File: src/rtl/alu_op_sequencer_pkg.sv
// Shared definitions for the ALU operation sequencer and the ALU: opcodes,
// instruction field positions, sequencer states and immediate sign extension.
package alu_op_sequencer_pkg;

    localparam int DATA_W = 32;
    localparam int WIDE_W = 2 * DATA_W;
    localparam int IMM_W  = 19;

    localparam int OPC_MSB = 31;
    localparam int OPC_LSB = 27;
    localparam int RA_MSB  = 26;
    localparam int RA_LSB  = 23;
    localparam int RB_MSB  = 22;
    localparam int RB_LSB  = 19;
    localparam int RC_MSB  = 18;
    localparam int RC_LSB  = 15;
    localparam int IMM_MSB = 18;
    localparam int IMM_LSB = 0;

    localparam logic [4:0] OP_ADD  = 5'b00011;
    localparam logic [4:0] OP_SUB  = 5'b00100;
    localparam logic [4:0] OP_AND  = 5'b00101;
    localparam logic [4:0] OP_OR   = 5'b00110;
    localparam logic [4:0] OP_ROR  = 5'b00111;
    localparam logic [4:0] OP_ROL  = 5'b01000;
    localparam logic [4:0] OP_SHR  = 5'b01001;
    localparam logic [4:0] OP_SHRA = 5'b01010;
    localparam logic [4:0] OP_SHL  = 5'b01011;
    localparam logic [4:0] OP_ADDI = 5'b01100;
    localparam logic [4:0] OP_ANDI = 5'b01101;
    localparam logic [4:0] OP_ORI  = 5'b01110;
    localparam logic [4:0] OP_DIV  = 5'b01111;
    localparam logic [4:0] OP_MUL  = 5'b10000;
    localparam logic [4:0] OP_NEG  = 5'b10001;
    localparam logic [4:0] OP_NOT  = 5'b10010;

    typedef enum logic [2:0] {
        S_IDLE,
        S_LOAD_Y,
        S_EXEC,
        S_WB_LO,
        S_WB_HI,
        S_DONE
    } state_e;

    function automatic logic signed [DATA_W-1:0] sext_imm(input logic signed [IMM_W-1:0] imm);
        return DATA_W'(imm);
    endfunction

endpackage

File: src/rtl/alu_op_sequencer_if.sv
// Bus between the sequencer and its register file / ALU environment.
interface alu_op_sequencer_if;
    import alu_op_sequencer_pkg::*;

    logic              start;
    logic [DATA_W-1:0] ir;
    logic [DATA_W-1:0] rf_rd_data;
    logic [WIDE_W-1:0] z_in;
    logic [3:0]        rf_rd_sel;
    logic              y_load;
    logic [DATA_W-1:0] alu_b;
    logic [4:0]        alu_opcode;
    logic              rf_wr_en;
    logic [3:0]        rf_wr_sel;
    logic [DATA_W-1:0] wb_data;
    logic              lo_wr;
    logic              hi_wr;
    logic              busy;
    logic              done;
    logic              illegal;

    modport master (
        output start, ir, rf_rd_data, z_in,
        input  rf_rd_sel, y_load, alu_b, alu_opcode, rf_wr_en, rf_wr_sel,
               wb_data, lo_wr, hi_wr, busy, done, illegal
    );

    modport slave (
        input  start, ir, rf_rd_data, z_in,
        output rf_rd_sel, y_load, alu_b, alu_opcode, rf_wr_en, rf_wr_sel,
               wb_data, lo_wr, hi_wr, busy, done, illegal
    );

endinterface

File: src/rtl/alu_op_sequencer_decode.sv
// Opcode classifier for the sequencer. Immediate ops are legal only when
// ALU_SEQ_IMM_EN is defined.
module alu_op_decode
    import alu_op_sequencer_pkg::*;
(
    input  logic [4:0] opcode,
    output logic       legal,
    output logic       is_imm,
    output logic       is_unary,
    output logic       is_wide
);

    always_comb begin
        legal    = 1'b0;
        is_imm   = 1'b0;
        is_unary = 1'b0;
        is_wide  = 1'b0;
        case (opcode)
            OP_ADD, OP_SUB, OP_AND, OP_OR, OP_ROR,
            OP_ROL, OP_SHR, OP_SHRA, OP_SHL: legal = 1'b1;
            OP_ADDI, OP_ANDI, OP_ORI: begin
`ifdef ALU_SEQ_IMM_EN
                legal  = 1'b1;
                is_imm = 1'b1;
`endif
            end
            OP_DIV, OP_MUL: begin
                legal   = 1'b1;
                is_wide = 1'b1;
            end
            OP_NEG, OP_NOT: begin
                legal    = 1'b1;
                is_unary = 1'b1;
            end
            default: ;
        endcase
    end

endmodule

File: src/rtl/alu_op_sequencer.sv
// Multi-cycle ALU operation sequencer: LOAD_Y -> EXEC -> writeback -> DONE.
// ALU_SEQ_IMM_EN enables the addi/andi/ori immediate B-operand path.
module alu_op_sequencer
    import alu_op_sequencer_pkg::*;
(
    input logic               clock,
    input logic               clear,
    alu_op_sequencer_if.slave bus
);

    state_e            state;
    logic [DATA_W-1:0] ir_q;
    logic [WIDE_W-1:0] z_q;
    logic              is_imm_q;
    logic              is_unary_q;
    logic              is_wide_q;
    logic [3:0]        rd_sel_q;
    logic [3:0]        wr_sel_q;
    logic [DATA_W-1:0] wb_data_q;
    logic              y_load_q;
    logic              wr_en_q;
    logic              lo_wr_q;
    logic              hi_wr_q;
    logic              busy_q;
    logic              done_q;
    logic              illegal_q;
    logic [DATA_W-1:0] alu_b_c;

    logic dec_legal, dec_imm, dec_unary, dec_wide;

    alu_op_decode u_decode (
        .opcode   (bus.ir[OPC_MSB:OPC_LSB]),
        .legal    (dec_legal),
        .is_imm   (dec_imm),
        .is_unary (dec_unary),
        .is_wide  (dec_wide)
    );

    always_ff @(posedge clock or posedge clear) begin
        if (clear) begin
            state      <= S_IDLE;
            ir_q       <= '0;
            z_q        <= '0;
            is_imm_q   <= 1'b0;
            is_unary_q <= 1'b0;
            is_wide_q  <= 1'b0;
            rd_sel_q   <= '0;
            wr_sel_q   <= '0;
            wb_data_q  <= '0;
            y_load_q   <= 1'b0;
            wr_en_q    <= 1'b0;
            lo_wr_q    <= 1'b0;
            hi_wr_q    <= 1'b0;
            busy_q     <= 1'b0;
            done_q     <= 1'b0;
            illegal_q  <= 1'b0;
        end else begin
            // Strobes and pulses default low; each state raises only its own.
            y_load_q  <= 1'b0;
            wr_en_q   <= 1'b0;
            lo_wr_q   <= 1'b0;
            hi_wr_q   <= 1'b0;
            done_q    <= 1'b0;
            illegal_q <= 1'b0;
            case (state)
                S_IDLE: begin
                    if (bus.start) begin
                        ir_q   <= bus.ir;
                        busy_q <= 1'b1;
                        if (dec_legal) begin
                            state      <= S_LOAD_Y;
                            y_load_q   <= 1'b1;
                            rd_sel_q   <= dec_wide ? bus.ir[RA_MSB:RA_LSB] : bus.ir[RB_MSB:RB_LSB];
                            is_imm_q   <= dec_imm;
                            is_unary_q <= dec_unary;
                            is_wide_q  <= dec_wide;
                        end else begin
                            state     <= S_DONE;
                            done_q    <= 1'b1;
                            illegal_q <= 1'b1;
                        end
                    end
                end
                S_LOAD_Y: begin
                    state    <= S_EXEC;
                    rd_sel_q <= (is_wide_q || is_unary_q) ? ir_q[RB_MSB:RB_LSB] : ir_q[RC_MSB:RC_LSB];
                end
                S_EXEC: begin
                    state     <= S_WB_LO;
                    z_q       <= bus.z_in;
                    wb_data_q <= bus.z_in[DATA_W-1:0];
                    if (is_wide_q) begin
                        lo_wr_q <= 1'b1;
                    end else begin
                        wr_en_q  <= 1'b1;
                        wr_sel_q <= ir_q[RA_MSB:RA_LSB];
                    end
                end
                S_WB_LO: begin
                    if (is_wide_q) begin
                        state     <= S_WB_HI;
                        wb_data_q <= z_q[WIDE_W-1:DATA_W];
                        hi_wr_q   <= 1'b1;
                    end else begin
                        state  <= S_DONE;
                        done_q <= 1'b1;
                    end
                end
                S_WB_HI: begin
                    state  <= S_DONE;
                    done_q <= 1'b1;
                end
                S_DONE: begin
                    state  <= S_IDLE;
                    busy_q <= 1'b0;
                end
                default: state <= S_IDLE;
            endcase
        end
    end

    // B operand follows the live register-file read during EXEC.
    always_comb begin
        alu_b_c = '0;
        if (state == S_EXEC) begin
`ifdef ALU_SEQ_IMM_EN
            alu_b_c = is_imm_q ? sext_imm(ir_q[IMM_MSB:IMM_LSB]) : bus.rf_rd_data;
`else
            alu_b_c = bus.rf_rd_data;
`endif
        end
    end

`ifndef ALU_SEQ_IMM_EN
    logic unused_imm_fields;
    assign unused_imm_fields = ^{ir_q[RC_LSB-1:IMM_LSB], is_imm_q};
`endif

    assign bus.rf_rd_sel  = rd_sel_q;
    assign bus.y_load     = y_load_q;
    assign bus.alu_b      = alu_b_c;
    assign bus.alu_opcode = ir_q[OPC_MSB:OPC_LSB];
    assign bus.rf_wr_en   = wr_en_q;
    assign bus.rf_wr_sel  = wr_sel_q;
    assign bus.wb_data    = wb_data_q;
    assign bus.lo_wr      = lo_wr_q;
    assign bus.hi_wr      = hi_wr_q;
    assign bus.busy       = busy_q;
    assign bus.done       = done_q;
    assign bus.illegal    = illegal_q;

endmodule
File: src/flat_wrapper.sv
// flat-port wrapper written by rule: the top's interface ports become plain ports
module alu_op_sequencer_flat import alu_op_sequencer_pkg::*;
  (clock, clear, bus_start, bus_ir, bus_rf_rd_data, bus_z_in, bus_rf_rd_sel, bus_y_load, bus_alu_b, bus_alu_opcode, bus_rf_wr_en, bus_rf_wr_sel, bus_wb_data, bus_lo_wr, bus_hi_wr, bus_busy, bus_done, bus_illegal);
  alu_op_sequencer_if bus_i ();
  input logic clock;
  input logic clear;
  input wire logic [$bits(bus_i.start)-1:0] bus_start;
  input wire logic [$bits(bus_i.ir)-1:0] bus_ir;
  input wire logic [$bits(bus_i.rf_rd_data)-1:0] bus_rf_rd_data;
  input wire logic [$bits(bus_i.z_in)-1:0] bus_z_in;
  output wire logic [$bits(bus_i.rf_rd_sel)-1:0] bus_rf_rd_sel;
  output wire logic [$bits(bus_i.y_load)-1:0] bus_y_load;
  output wire logic [$bits(bus_i.alu_b)-1:0] bus_alu_b;
  output wire logic [$bits(bus_i.alu_opcode)-1:0] bus_alu_opcode;
  output wire logic [$bits(bus_i.rf_wr_en)-1:0] bus_rf_wr_en;
  output wire logic [$bits(bus_i.rf_wr_sel)-1:0] bus_rf_wr_sel;
  output wire logic [$bits(bus_i.wb_data)-1:0] bus_wb_data;
  output wire logic [$bits(bus_i.lo_wr)-1:0] bus_lo_wr;
  output wire logic [$bits(bus_i.hi_wr)-1:0] bus_hi_wr;
  output wire logic [$bits(bus_i.busy)-1:0] bus_busy;
  output wire logic [$bits(bus_i.done)-1:0] bus_done;
  output wire logic [$bits(bus_i.illegal)-1:0] bus_illegal;
  assign bus_i.start = bus_start;
  assign bus_i.ir = bus_ir;
  assign bus_i.rf_rd_data = bus_rf_rd_data;
  assign bus_i.z_in = bus_z_in;
  assign bus_rf_rd_sel = bus_i.rf_rd_sel;
  assign bus_y_load = bus_i.y_load;
  assign bus_alu_b = bus_i.alu_b;
  assign bus_alu_opcode = bus_i.alu_opcode;
  assign bus_rf_wr_en = bus_i.rf_wr_en;
  assign bus_rf_wr_sel = bus_i.rf_wr_sel;
  assign bus_wb_data = bus_i.wb_data;
  assign bus_lo_wr = bus_i.lo_wr;
  assign bus_hi_wr = bus_i.hi_wr;
  assign bus_busy = bus_i.busy;
  assign bus_done = bus_i.done;
  assign bus_illegal = bus_i.illegal;
  alu_op_sequencer u_core (.clock(clock), .clear(clear), .bus(bus_i));
endmodule
File: config.mk
export PLATFORM = asap7
export DESIGN_NAME = alu_op_sequencer_flat
export DESIGN_NICKNAME = d
export VERILOG_FILES = /design/src/rtl/alu_op_sequencer_pkg.sv /design/src/rtl/alu_op_sequencer_if.sv /design/src/rtl/alu_op_sequencer_decode.sv /design/src/rtl/alu_op_sequencer.sv /design/src/flat_wrapper.sv
export SDC_FILE = /design/constraint.sdc
export NUM_CORES = 1
export LEC_CHECK = 0
export BUFFER_PORTS_ARGS = -buffer_cell BUFx2_ASAP7_75t_R
export CAP_MARGIN = 30
export CORE_MARGIN = 1
export CORE_UTILIZATION = 40
export CORNER = BC
export CTS_CLUSTER_SIZE = 25
export DETAILED_ROUTE_END_ITERATION = 8
export PLACE_DENSITY = 0.69
export SYNTH_ARGS = -nofsm -noshare
export SYNTH_HDL_FRONTEND = slang
export SYNTH_HIERARCHICAL = 1
export SYNTH_MINIMUM_KEEP_SIZE = 0
export SYNTH_SLANG_ARGS = --single-unit
File: constraint.sdc
# times in ps, capacitances in fF
create_clock -name clock -period 220 [get_ports clock]
set_clock_uncertainty 10 [all_clocks]
set_input_delay 22 -clock clock [delete_from_list [all_inputs] [get_ports clock]]
set_output_delay 22 -clock clock [all_outputs]
set_load 3 [all_outputs]
; ---- Yosys cells after proc, flatten, opt, wreduce, memory -nomap -nowiden
; Cells that the tools add are included.
[totals]
out_inout_bits = 84
input_bits = 131
regBits = 148
[classes]
n_reduce_logical = 14
n_eq_ne = 21
muxes = 29
n_bitwise = 1
[ops]
columns = cell, count
row1 = $mux W32, 2
row2 = $pmux W32 S2, 1
row3 = $eq A5 B4 Y1 const B, 5
row4 = $eq A5 B3 Y1 const B, 4
row5 = $mux W1, 16
row6 = $mux W4, 4
row7 = $eq A5 B5 Y1 const B, 3
row8 = $pmux W3 S5, 1
row9 = $reduce_or A13 Y1, 1
row10 = $pmux W4 S2, 1
row11 = $reduce_and A2 Y1, 4
row12 = $eq A3 B2 Y1 const B, 2
row13 = $eq A3 B3 Y1 const B, 2
row14 = $mux W3, 2
row15 = $reduce_and A3 Y1, 2
row16 = $reduce_bool A2 Y1, 3
row17 = $eq A5 B2 Y1 const B, 1
row18 = $ne A2 B1 Y1 const B, 2
row19 = $reduce_or A2 Y1, 2
row20 = $eq A3 B1 Y1 const B, 1
row21 = $logic_not A3 Y1, 1
row22 = $pmux W1 S3, 1
row23 = $ne A2 B2 Y1 const B, 1
row24 = $pmux W1 S2, 1
row25 = 2 further kinds, 2

; ---- Logic depth before layout (Yosys ltp)
; Gate-level depths: netlist (run 1).
[logic_depth]
depth_word = 7
ltp_mapped = 8
ltp_nobuf = 8

; ---- Modules after synthesis
; The synthesis (run 1) kept the hierarchy.
[by_module_without_submodules]
columns = module, n_inst, area_per_inst_um2, cells_per_inst
row1 = alu_op_sequencer, 1, 75.379, 531
row2 = alu_op_decode, 1, 1.458, 16

; ---- Worst setup path after synthesis (run 1)
; OpenSTA, ideal clock, no wires.
[synth_timing]
kind = reg2out
from = reg u_core.state[0]
to = out bus_alu_b[0]
setup_slack_ps = 36.1
arrival_ps = 151.9
t_required_ps = 188.0
n_path_buf = 3
path_stages_with_launch = 6
path_cell_list = DFFASRHQNx1 > BUFx3 > AND3x1 > BUFx3 > BUFx2 > AND2x2
[synth_between]
elab_chain_len = 2
[synth_lines]
columns = item, line_no
row1 = "start, declared", alu_op_sequencer.sv:11  ; state_e state;
row2 = "start signal, assigned", alu_op_sequencer.sv:41  ; state <= S_IDLE;
row3 = "start signal, assigned", alu_op_sequencer.sv:71  ; state <= S_LOAD_Y;
row4 = "start signal, assigned", alu_op_sequencer.sv:78  ; state <= S_DONE;
row5 = $eq A3 B2 Y1, alu_op_sequencer.sv:125  ; if (state == S_EXEC) begin
row6 = $mux W32, alu_op_sequencer.sv:125
row7 = "end, declared", flat_wrapper.sv:13  ; output wire logic [$bits(bus_i.alu_b)-1:0] bus_alu_b;
; No other way between the ends.

; ---- Worst setup path in the final report (run 1)
[layout_timing]
from = reg u_core.state[1]
to = reg u_core.z_q[60]
[layout_between]
elab_chain_len = 1
[layout_lines]
columns = item, line_no
row1 = $eq A3 B2 Y1, alu_op_sequencer.sv:65  ; case (state)
row2 = "end signal, assigned", alu_op_sequencer.sv:90  ; z_q <= bus.z_in;
row3 = "end, declared", alu_op_sequencer.sv:13  ; logic [WIDE_W-1:0] z_q;
; No other way between the ends.
; A chain may end at the register's enable or synchronous reset.

==> results.sh, run 1 <==
export IMPL_diodes=0
export IMPL_n_fill_cell=1027
export IMPL_ys_warn_count=34
export IMPL_drive_above_1_share=0.565
export IMPL_critPathLaunchType="register"
export IMPL_netlist_area_um2=76.8
export IMPL_maxCapViolCount=0
export IMPL_min_from="bus_ir[29]"
export IMPL_antenna_left=0
export IMPL_period_minus_slack_ps=219
export IMPL_start_util=0.403
export IMPL_critPathMaxFanout=23
export IMPL_grt_setup_unrepaired="yes"
export IMPL_clkTransAtPathRegs_ps=24
export IMPL_num_rows=51
export IMPL_fmax_mhz=4570
export IMPL_die_x_um=15.9
export IMPL_die_h_um=15.9
export IMPL_timing_rr_start="u_core/state[1]"
export IMPL_clock_root_buffer="BUFx4"
export IMPL_ir_drop_mv=11.3
export IMPL_syn_inst=546
export IMPL_grt_overflow_total=0
export IMPL_worst_slew_pin_slew_ps=77.4
export IMPL_final_cell_mix="380 x BUFx2, 101 x DFFASRHQNx1, 101 x TIEHIx1, 96 x INVx1, 53 x NAND2x1"
export IMPL_hpwl_um=1330
export IMPL_insertion_delay_ps=50
export IMPL_min_to="u_core/ir_q[29]"
export IMPL_cts_tree="done"
export IMPL_clockBufferDepth=2
export IMPL_drt_initial_drc_count=107
export IMPL_gp_congestion=0.554
export IMPL_hold_violations=0
export IMPL_critPathMostFrequentCell="BUFx3"
export IMPL_grt_max_degree=42
export IMPL_grt_pass1_vias=6636
export IMPL_core_um2=190
export IMPL_drv_slew=0
export IMPL_status="finished clean"
export IMPL_p_total_mw=4.14
export IMPL_powerDensity_nw_per_um2=35800
export IMPL_cp_arrival_ps=247
export IMPL_placed_area_um2=97.3
export IMPL_final_area_um2=116
export IMPL_cts_sinks=101
export IMPL_routed_wl_um=1970
export IMPL_setup_viol=0
export IMPL_final_common_cell="BUFx2"
export IMPL_vias_per_cell=5.97
export IMPL_h_tree_depth=3
export IMPL_critPathSlowestCell="DFFASRHQNx1"
export IMPL_first_pass_iters=3
export IMPL_dp_slack_ps=11.1
export IMPL_grtUsageTotal=0.0945
export IMPL_avgRoutedWirePerCell_um=1.70
export IMPL_syn_avg_cell_area_um2=0.141
export IMPL_power_leakage_nw=62.2
export IMPL_io_pins=215
export IMPL_regToRegSetupSlack_ps=1
export IMPL_drc=0
export IMPL_critPathRequiredTime_ps=249
export IMPL_vias=6895
export IMPL_grt_pass1_wl_um=3090
export IMPL_utilization=0.607
export IMPL_hold_path_depth=4
export IMPL_crit_type="register to register"
export IMPL_max_stage_delay_ps=48
export IMPL_r2r_cells=7
export IMPL_max_slew_margin=0.758
export IMPL_end_kind="register"
export IMPL_post_route_period_util=0.995
export IMPL_crit_family="buffers and inverters"
export IMPL_setup_slack_ps=1.10
export IMPL_r2r_end="u_core/z_q[60]"
export IMPL_fin_nets=1178
export IMPL_area_growth_pct=50.6
export IMPL_holdWs_ps=1.93
export IMPL_critPathBufInv=4
export IMPL_die_area_um2=251
export IMPL_hp_class="input port to register"
export IMPL_cp_cell_sequence="BUFx3 > BUFx6f > OR3x2 > BUFx3 > NAND2x1 > OA21x2 > BUFx2"
export IMPL_cts_buffers=9
export IMPL_portBuffers=199
[metal layers]
layer | up-vias | global-route usage | wire [µm]
M7 | - | 0 | 0
M6 | 0 | 0 | 0
M5 | 0 | 0.0347 | 135
M4 | 142 | 0.0272 | 187
M3 | 477 | 0.193 | 951
M2 | 3599 | 0.208 | 691
M1 | 2677 | - | -
[worst reg2reg max path: cells and delay by family (launching register included)]
| kind | cells | stage delay [ps] |
|---|---|---|
| flip-flops | 1 | 48 |
| AND/OR/NAND/NOR | 2 | 57 |
| buffers and inverters | 4 | 76 |
| AO/OA/AOI/OAI | 1 | 17 |
[worst max path at each step]
stage / from / to / slack (ps) / cells after the start
6_report: u_core/state[1] / u_core/z_q[60] / 1 / 7
5_1_grt: u_core/state[1] / u_core/z_q[57] / -4 / 7
4_1_cts: u_core/state[1] / bus_alu_b[17] / 3 / 5
3_5_place_dp: u_core/state[2] / u_core/bus.wb_data[24] / 11 / 3
3_3_place_gp: u_core/state[2] / u_core/bus.wb_data[22] / 11 / 3
2_1_floorplan: clear / u_core/bus.busy / 2 / 1
[flip-flops by register name (all words and copies together), names as in the netlist, 3 cells and up]
| name | count |
|---|---|
| u_core/bus.rf_rd_sel | 4 |
| u_core/bus.rf_wr_sel | 4 |
| u_core/bus.wb_data | 32 |
| u_core/ir_q | 17 |
| u_core/state | 3 |
| u_core/z_q | 32 |
[metrics by stage]
step / cells / TNS (ps)
finish: 1154 / 0
global route: 1154 / -57.2
CTS: 1136 / 0
detailed placement: 923 / 0
global placement: 923 / 0
floorplan: 645 / 0
[layout make-up]
class	count	area [µm²]	area share
Clock buffer	12	1.46	0.0126
Clock inverter	4	0.350	0.00303
Sequential cell	101	38.3	0.331
Multi-Input combinational cell	300	30.5	0.264
Tie cell	101	4.42	0.0382
Inverter	100	4.49	0.0388
Timing Repair Buffer	434	33.1	0.287
Tap cell	102	2.97	0.0257
[timing repair]
action,4_1_cts,5_1_grt
gates cloned,1,0
resized for setup,7,30
endpoints found under the setup margin,32,52
setup buffers,5,0
endpoints found under the hold margin,107,10
hold buffers,191,18
[power by group]
group          switching [mW]  leakage, nW  internal (mW)
Sequential              0.235         12.3           1.20
Clock                   0.245         1.45          0.178
Combinational            1.10         48.5           1.18
Total                    1.58         62.2           2.56
(Power assumes the default switching activity.)
==> run 2, diff against run 1 <==
Clock period 220 ps to 200 ps, I/O delays scaled along.
==> run 2 against run 1 <==
The flow now finishes with violations (setup timing). First-iteration DRC count up 27%. Non-clock buffer count increased by 20. Sequential power increased by 10%. Die area is the same. Combinational power grew 11%. Sequential cell count did not move. Clock power increased by 12%. Global-route usage increased by 0.63 points. Setup slack got worse by 16 ps. Core utilization rose by 2.6 points. Total power grew 11%. Via count rose by 3.4%.
==> results.sh, run 2 (synthesis gave the netlist of run 1 again) <==
export IMPL_status="complete, but fails checks"
export IMPL_violations="setup timing"
export IMPL_grt_max_degree=33
export IMPL_io_pins=215
export IMPL_cp_cell_sequence="BUFx6f > AND3x4 > BUFx6f > AND2x2 > BUFx6f"
export IMPL_die_x_um=15.9
export IMPL_setup_tns_ps=-441
export IMPL_seq_power_share=0.344
export IMPL_critPathBufInv=3
export IMPL_grt_pass1_wl_um=3250
export IMPL_powerDensity_nw_per_um2=38100
export IMPL_cts_sinks=101
export IMPL_clkTransAtPathRegs_ps=21
export IMPL_critPathRequiredTime_ps=170
export IMPL_crit_family="flip-flops"
export IMPL_wl_m2_um=734
export IMPL_avgRoutedWirePerCell_um=1.82
export IMPL_cp_arrival_ps=185
export IMPL_switching_share=0.379
export IMPL_n_fill_cell=968
export IMPL_antenna_left=0
export IMPL_final_common_cell="BUFx2"
export IMPL_start_util=0.403
export IMPL_clockBufferDepth=2
export IMPL_grtUsageTotal=0.101
export IMPL_p_sw_mw=1.74
export IMPL_period_minus_slack_ps=215
export IMPL_clkPwrFrac=0.103
export IMPL_die_area_um2=251
export IMPL_insertion_delay_ps=51
export IMPL_critPathMaxFanout=13
export IMPL_drive_above_1_share=0.573
export IMPL_worst_slew_pin_slew_ps=59.2
export IMPL_drt_initial_drc_count=136
export IMPL_max_slew_margin=0.815
export IMPL_maxCapViolCount=0
export IMPL_m4_length_um=213
export IMPL_num_rows=51
export IMPL_clock_root_buffer="BUFx4"
export IMPL_cts_buffers=9
export IMPL_grt_overflow_total=0
export IMPL_max_stage_delay_ps=48
export IMPL_end_kind="primary output"
export IMPL_h_tree_depth=3
export IMPL_portBuffers=199
export IMPL_area_growth_pct=57.0
export IMPL_grt_setup_unrepaired="yes"
export IMPL_fmax_mhz=4640
export IMPL_vias=7126
export IMPL_pwr_share_comb=0.553
export IMPL_hpwl_um=1350
export IMPL_hp_class="input port to register"
export IMPL_holdWs_ps=2.90
export IMPL_dr_wl_m3_um=1060
export IMPL_gp_congestion=0.559
export IMPL_ir_drop_mv=9.79
export IMPL_grt_pass1_vias=6820
export IMPL_hold_violations=0
export IMPL_internal_power_mw=2.85
export IMPL_power_leakage_nw=68.5
export IMPL_post_route_period_util=1.08
export IMPL_p_total_mw=4.59
export IMPL_drc=0
export IMPL_critPathMostFrequentCell="BUFx6f"
export IMPL_final_cell_mix="379 x BUFx2, 101 x DFFASRHQNx1, 101 x TIEHIx1, 95 x INVx1, 54 x NAND2x1"
export IMPL_critPathLaunchType="register"
export IMPL_cts_tree="done"
export IMPL_crit_type="register to primary output"
export IMPL_setup_viol=32
export IMPL_routed_wl_um=2140
export IMPL_first_pass_iters=4
export IMPL_setup_slack_ps=-15.4
export IMPL_core_um2=190
export IMPL_die_h_um=15.9
export IMPL_drv_slew=0
export IMPL_diodes=0
export IMPL_fin_nets=1199
export IMPL_vias_per_cell=6.06
export IMPL_regToRegSetupSlack_ps=1
export IMPL_critPathSlowestCell="DFFASRHQNx1"
run 2: power by group through the flow:
stage	combinational (mW)	clock (mW)	sequential, mW
CTS	2.39	0.481	1.58
floorplan	1.74	0	1.58
global route	2.64	0.502	1.60
global placement	2.13	0	1.61
detailed placement	2.15	0	1.61
finish	2.54	0.475	1.58
run 2: tightest hold or removal path, stage by stage:
cell	delay [ps]
BUFx2	11
BUFx2	15
BUFx2	14
OA21x2	16
run 2: final cells by class:
type / instances / area, µm² / share of cell area
flip-flops and latches: 101 / 38.3 / 0.318
repair buffers: 454 / 37.6 / 0.312
multi-input cells: 301 / 30.7 / 0.255
inverters: 100 / 4.53 / 0.0376
tie cells: 101 / 4.42 / 0.0367
well taps: 102 / 2.97 / 0.0247
clock buffers: 14 / 1.76 / 0.0146
clock inverters: 2 / 0.146 / 0.00121
run 2: routing by layer:
metal,vias to the layer above,GRT usage,part of all wire
M2,3765,0.215,0.34
M7,-,0,0
M5,0,0.0367,0.063
M4,141,0.0324,0.10
M3,498,0.209,0.49
M1,2722,-,-
M6,0,0,0
run 2: metrics by stage:
| step | cells | utilization | worst slack, ps | cell area, µm² |
|---|---|---|---|---|
| floorplan | 645 | - | 18.1 | 81.1 |
| global placement | 927 | 0.513 | 0.601 | 97.6 |
| detailed placement | 927 | 0.513 | -2.30 | 97.6 |
| CTS | 1142 | 0.614 | -15.7 | 117 |
| global route | 1175 | 0.633 | -21.7 | 121 |
| finish | 1175 | 0.633 | -15.4 | 121 |
run 2: final timing paths:
kind	startpoint	to	depth (start not counted)
max	u_core/state[0]	bus_alu_b[24]	5
min	bus_ir[28]	u_core/ir_q[28]	4
max reg2reg	u_core/state[0]	u_core/bus.rf_rd_sel[3]	7
min reg2reg	u_core/bus.wb_data[22]	u_core/bus.wb_data[22]	1
max in group asynchronous	clear	u_core/z_q[33]	6
min in group asynchronous	clear	u_core/bus.wb_data[18]	5
run 2: repair_timing:
action / in CTS / in global routing
endpoints found under the setup margin: 63 / 84
hold buffers: 191 / 19
pin swaps: 1 / 3
hold endpoints to repair: 107 / 19
resized for setup: 72 / 23
cloned: 2 / 5
setup buffers: 6 / 9
==> run 3, diff against run 2 <==
Settings changed: ABC_CLOCK_PERIOD_IN_PS set to 200, CORE_ASPECT_RATIO set to 0.75, HOLD_SLACK_MARGIN set to 2.0.
==> run 3 against run 2 <==
The flow still finishes with violations (setup timing). Register-to-register slack worse by 6 ps. Global-route usage decreased by 0.13 points. Core utilization rose by 0.055 points. Critical path type unchanged. Largest cell class unchanged.
==> results.sh, run 3 (synthesis gave the netlist of run 1 again) <==
export IMPL_cp_cell_sequence="BUFx6f > AND3x4 > BUFx6f > AND2x2 > BUFx3"
export IMPL_worst_slew_pin_slew_ps=103
export IMPL_clock_root_buffer="BUFx4"
export IMPL_grt_pass1_vias=6678
export IMPL_vias=7157
export IMPL_clkTransAtPathRegs_ps=23
export IMPL_fmax_mhz=4530
export IMPL_max_stage_delay_ps=48
export IMPL_holdWs_ps=7.63
export IMPL_setup_tns_ps=-579
export IMPL_hold_violations=0
export IMPL_powerDensity_nw_per_um2=38200
export IMPL_grt_max_degree=30
export IMPL_critPathMaxFanout=10
export IMPL_status="complete, but fails checks"
export IMPL_crit_type="register to primary output"
export IMPL_violations="setup timing"
export IMPL_die_x_um=18.0
export IMPL_critPathRequiredTime_ps=170
export IMPL_drive_above_1_share=0.573
export IMPL_max_slew_margin=0.678
export IMPL_drv_slew=0
export IMPL_core_um2=189
export IMPL_hold_path_depth=5
export IMPL_vias_per_cell=6.19
export IMPL_gp_congestion=0.581
export IMPL_grt_setup_unrepaired="yes"
export IMPL_portBuffers=199
export IMPL_period_minus_slack_ps=221
export IMPL_h_tree_depth=3
export IMPL_hp_class="input port to register"
export IMPL_clockBufferDepth=2
export IMPL_avgRoutedWirePerCell_um=1.91
export IMPL_cts_buffers=9
export IMPL_critPathBufInv=3
export IMPL_critPathLaunchType="register"
export IMPL_setup_slack_ps=-20.5
export IMPL_final_cell_mix="382 x BUFx2, 101 x DFFASRHQNx1, 101 x TIEHIx1, 96 x INVx1, 52 x OA21x2"
export IMPL_io_pins=215
export IMPL_power_leakage_nw=67.6
export IMPL_final_common_cell="BUFx2"
export IMPL_grt_overflow_total=0
export IMPL_first_pass_iters=5
export IMPL_grt_pass1_wl_um=3240
export IMPL_critPathMostFrequentCell="BUFx6f"
export IMPL_antenna_left=0
export IMPL_cts_tree="done"
export IMPL_routed_wl_um=2210
export IMPL_setup_viol=55
export IMPL_cp_arrival_ps=191
export IMPL_end_kind="primary output"
export IMPL_crit_family="buffers and inverters"
export IMPL_num_rows=44
export IMPL_hpwl_um=1380
export IMPL_fin_nets=1195
export IMPL_start_util=0.406
export IMPL_drc=0
export IMPL_die_area_um2=252
export IMPL_diodes=0
export IMPL_path_depth=5
export IMPL_grtUsageTotal=0.0995
export IMPL_maxCapViolCount=0
export IMPL_dp_slack_ps=-5.72
export IMPL_insertion_delay_ps=50
export IMPL_cts_sinks=101
export IMPL_r2r_cells=6
export IMPL_area_growth_pct=56.2
export IMPL_post_route_period_util=1.10
export IMPL_critPathSlowestCell="DFFASRHQNx1"
export IMPL_ir_drop_mv=13.0
export IMPL_drt_initial_drc_count=104
export IMPL_die_h_um=14.0
## run 3: power breakdown
group | total, mW | switching (mW) | leakage (nW) | internal [mW]
combinational | 2.48 | 1.23 | 53.6 | 1.26
clock | 0.509 | 0.252 | 1.76 | 0.258
sequential | 1.58 | 0.265 | 12.3 | 1.32
total | 4.58 | 1.74 | 67.6 | 2.83
## run 3: repair_timing
item / in CTS / in global routing
cloned: 3 / 3
endpoints found under the hold margin: 108 / 25
resized for setup: 51 / 45
hold buffers: 189 / 25
setup endpoints to repair: 64 / 89
setup buffers: 6 / 0
pin swaps: 1 / 2
## run 3: path summary, 6_finish.rpt
kind / startpoint / end / slack (ps)
min in group asynchronous: clear / u_core/z_q[60] / 13
setup / recovery: u_core/state[0] / bus_alu_b[30] / -21
max in group asynchronous: clear / u_core/bus.rf_wr_sel[3] / 106
setup reg to reg: u_core/state[2] / u_core/z_q[51] / -4
hold / removal: bus_ir[15] / u_core/ir_q[15] / 8
hold reg to reg: u_core/bus.wb_data[13] / u_core/bus.wb_data[13] / 29
## run 3: stage by stage
step                      total power [mW]  utilization  instances  cell area (µm²)
after floorplan                       3.31            -        645             81.1
after global placement                3.74        0.515        915             97.5
after detailed placement              3.76        0.515        915             97.5
after CTS                             4.45        0.612       1129              116
after global routing                  4.72        0.634       1157              120
final                                 4.58        0.634       1157              120
## run 3: layer usage
layer	up-vias	track usage	routed length, µm
M7	-	0	0
M6	2	0	0
M5	2	0.0404	140
M4	153	0.0306	220
M3	529	0.197	1050
M2	3751	0.220	794
M1	2720	-	-
## run 3: area by class of cell
class	count	area [µm²]
fill	941	69.3
timing repair buffer	448	36.2
tie	101	4.42
clock buffer	15	2.03
multi-input combinational	303	31.9
sequential	101	38.3
inverter	100	4.49
tap	88	2.57
clock inverter	1	0.102
## run 3: worst register-to-register path: stages, from the launching register on
cell and delay, ps:
DFFASRHQNx1 49, BUFx6f 20, INVx4 12, OR3x2 33, BUFx10 22, NAND2x1 29, OA21x2 17
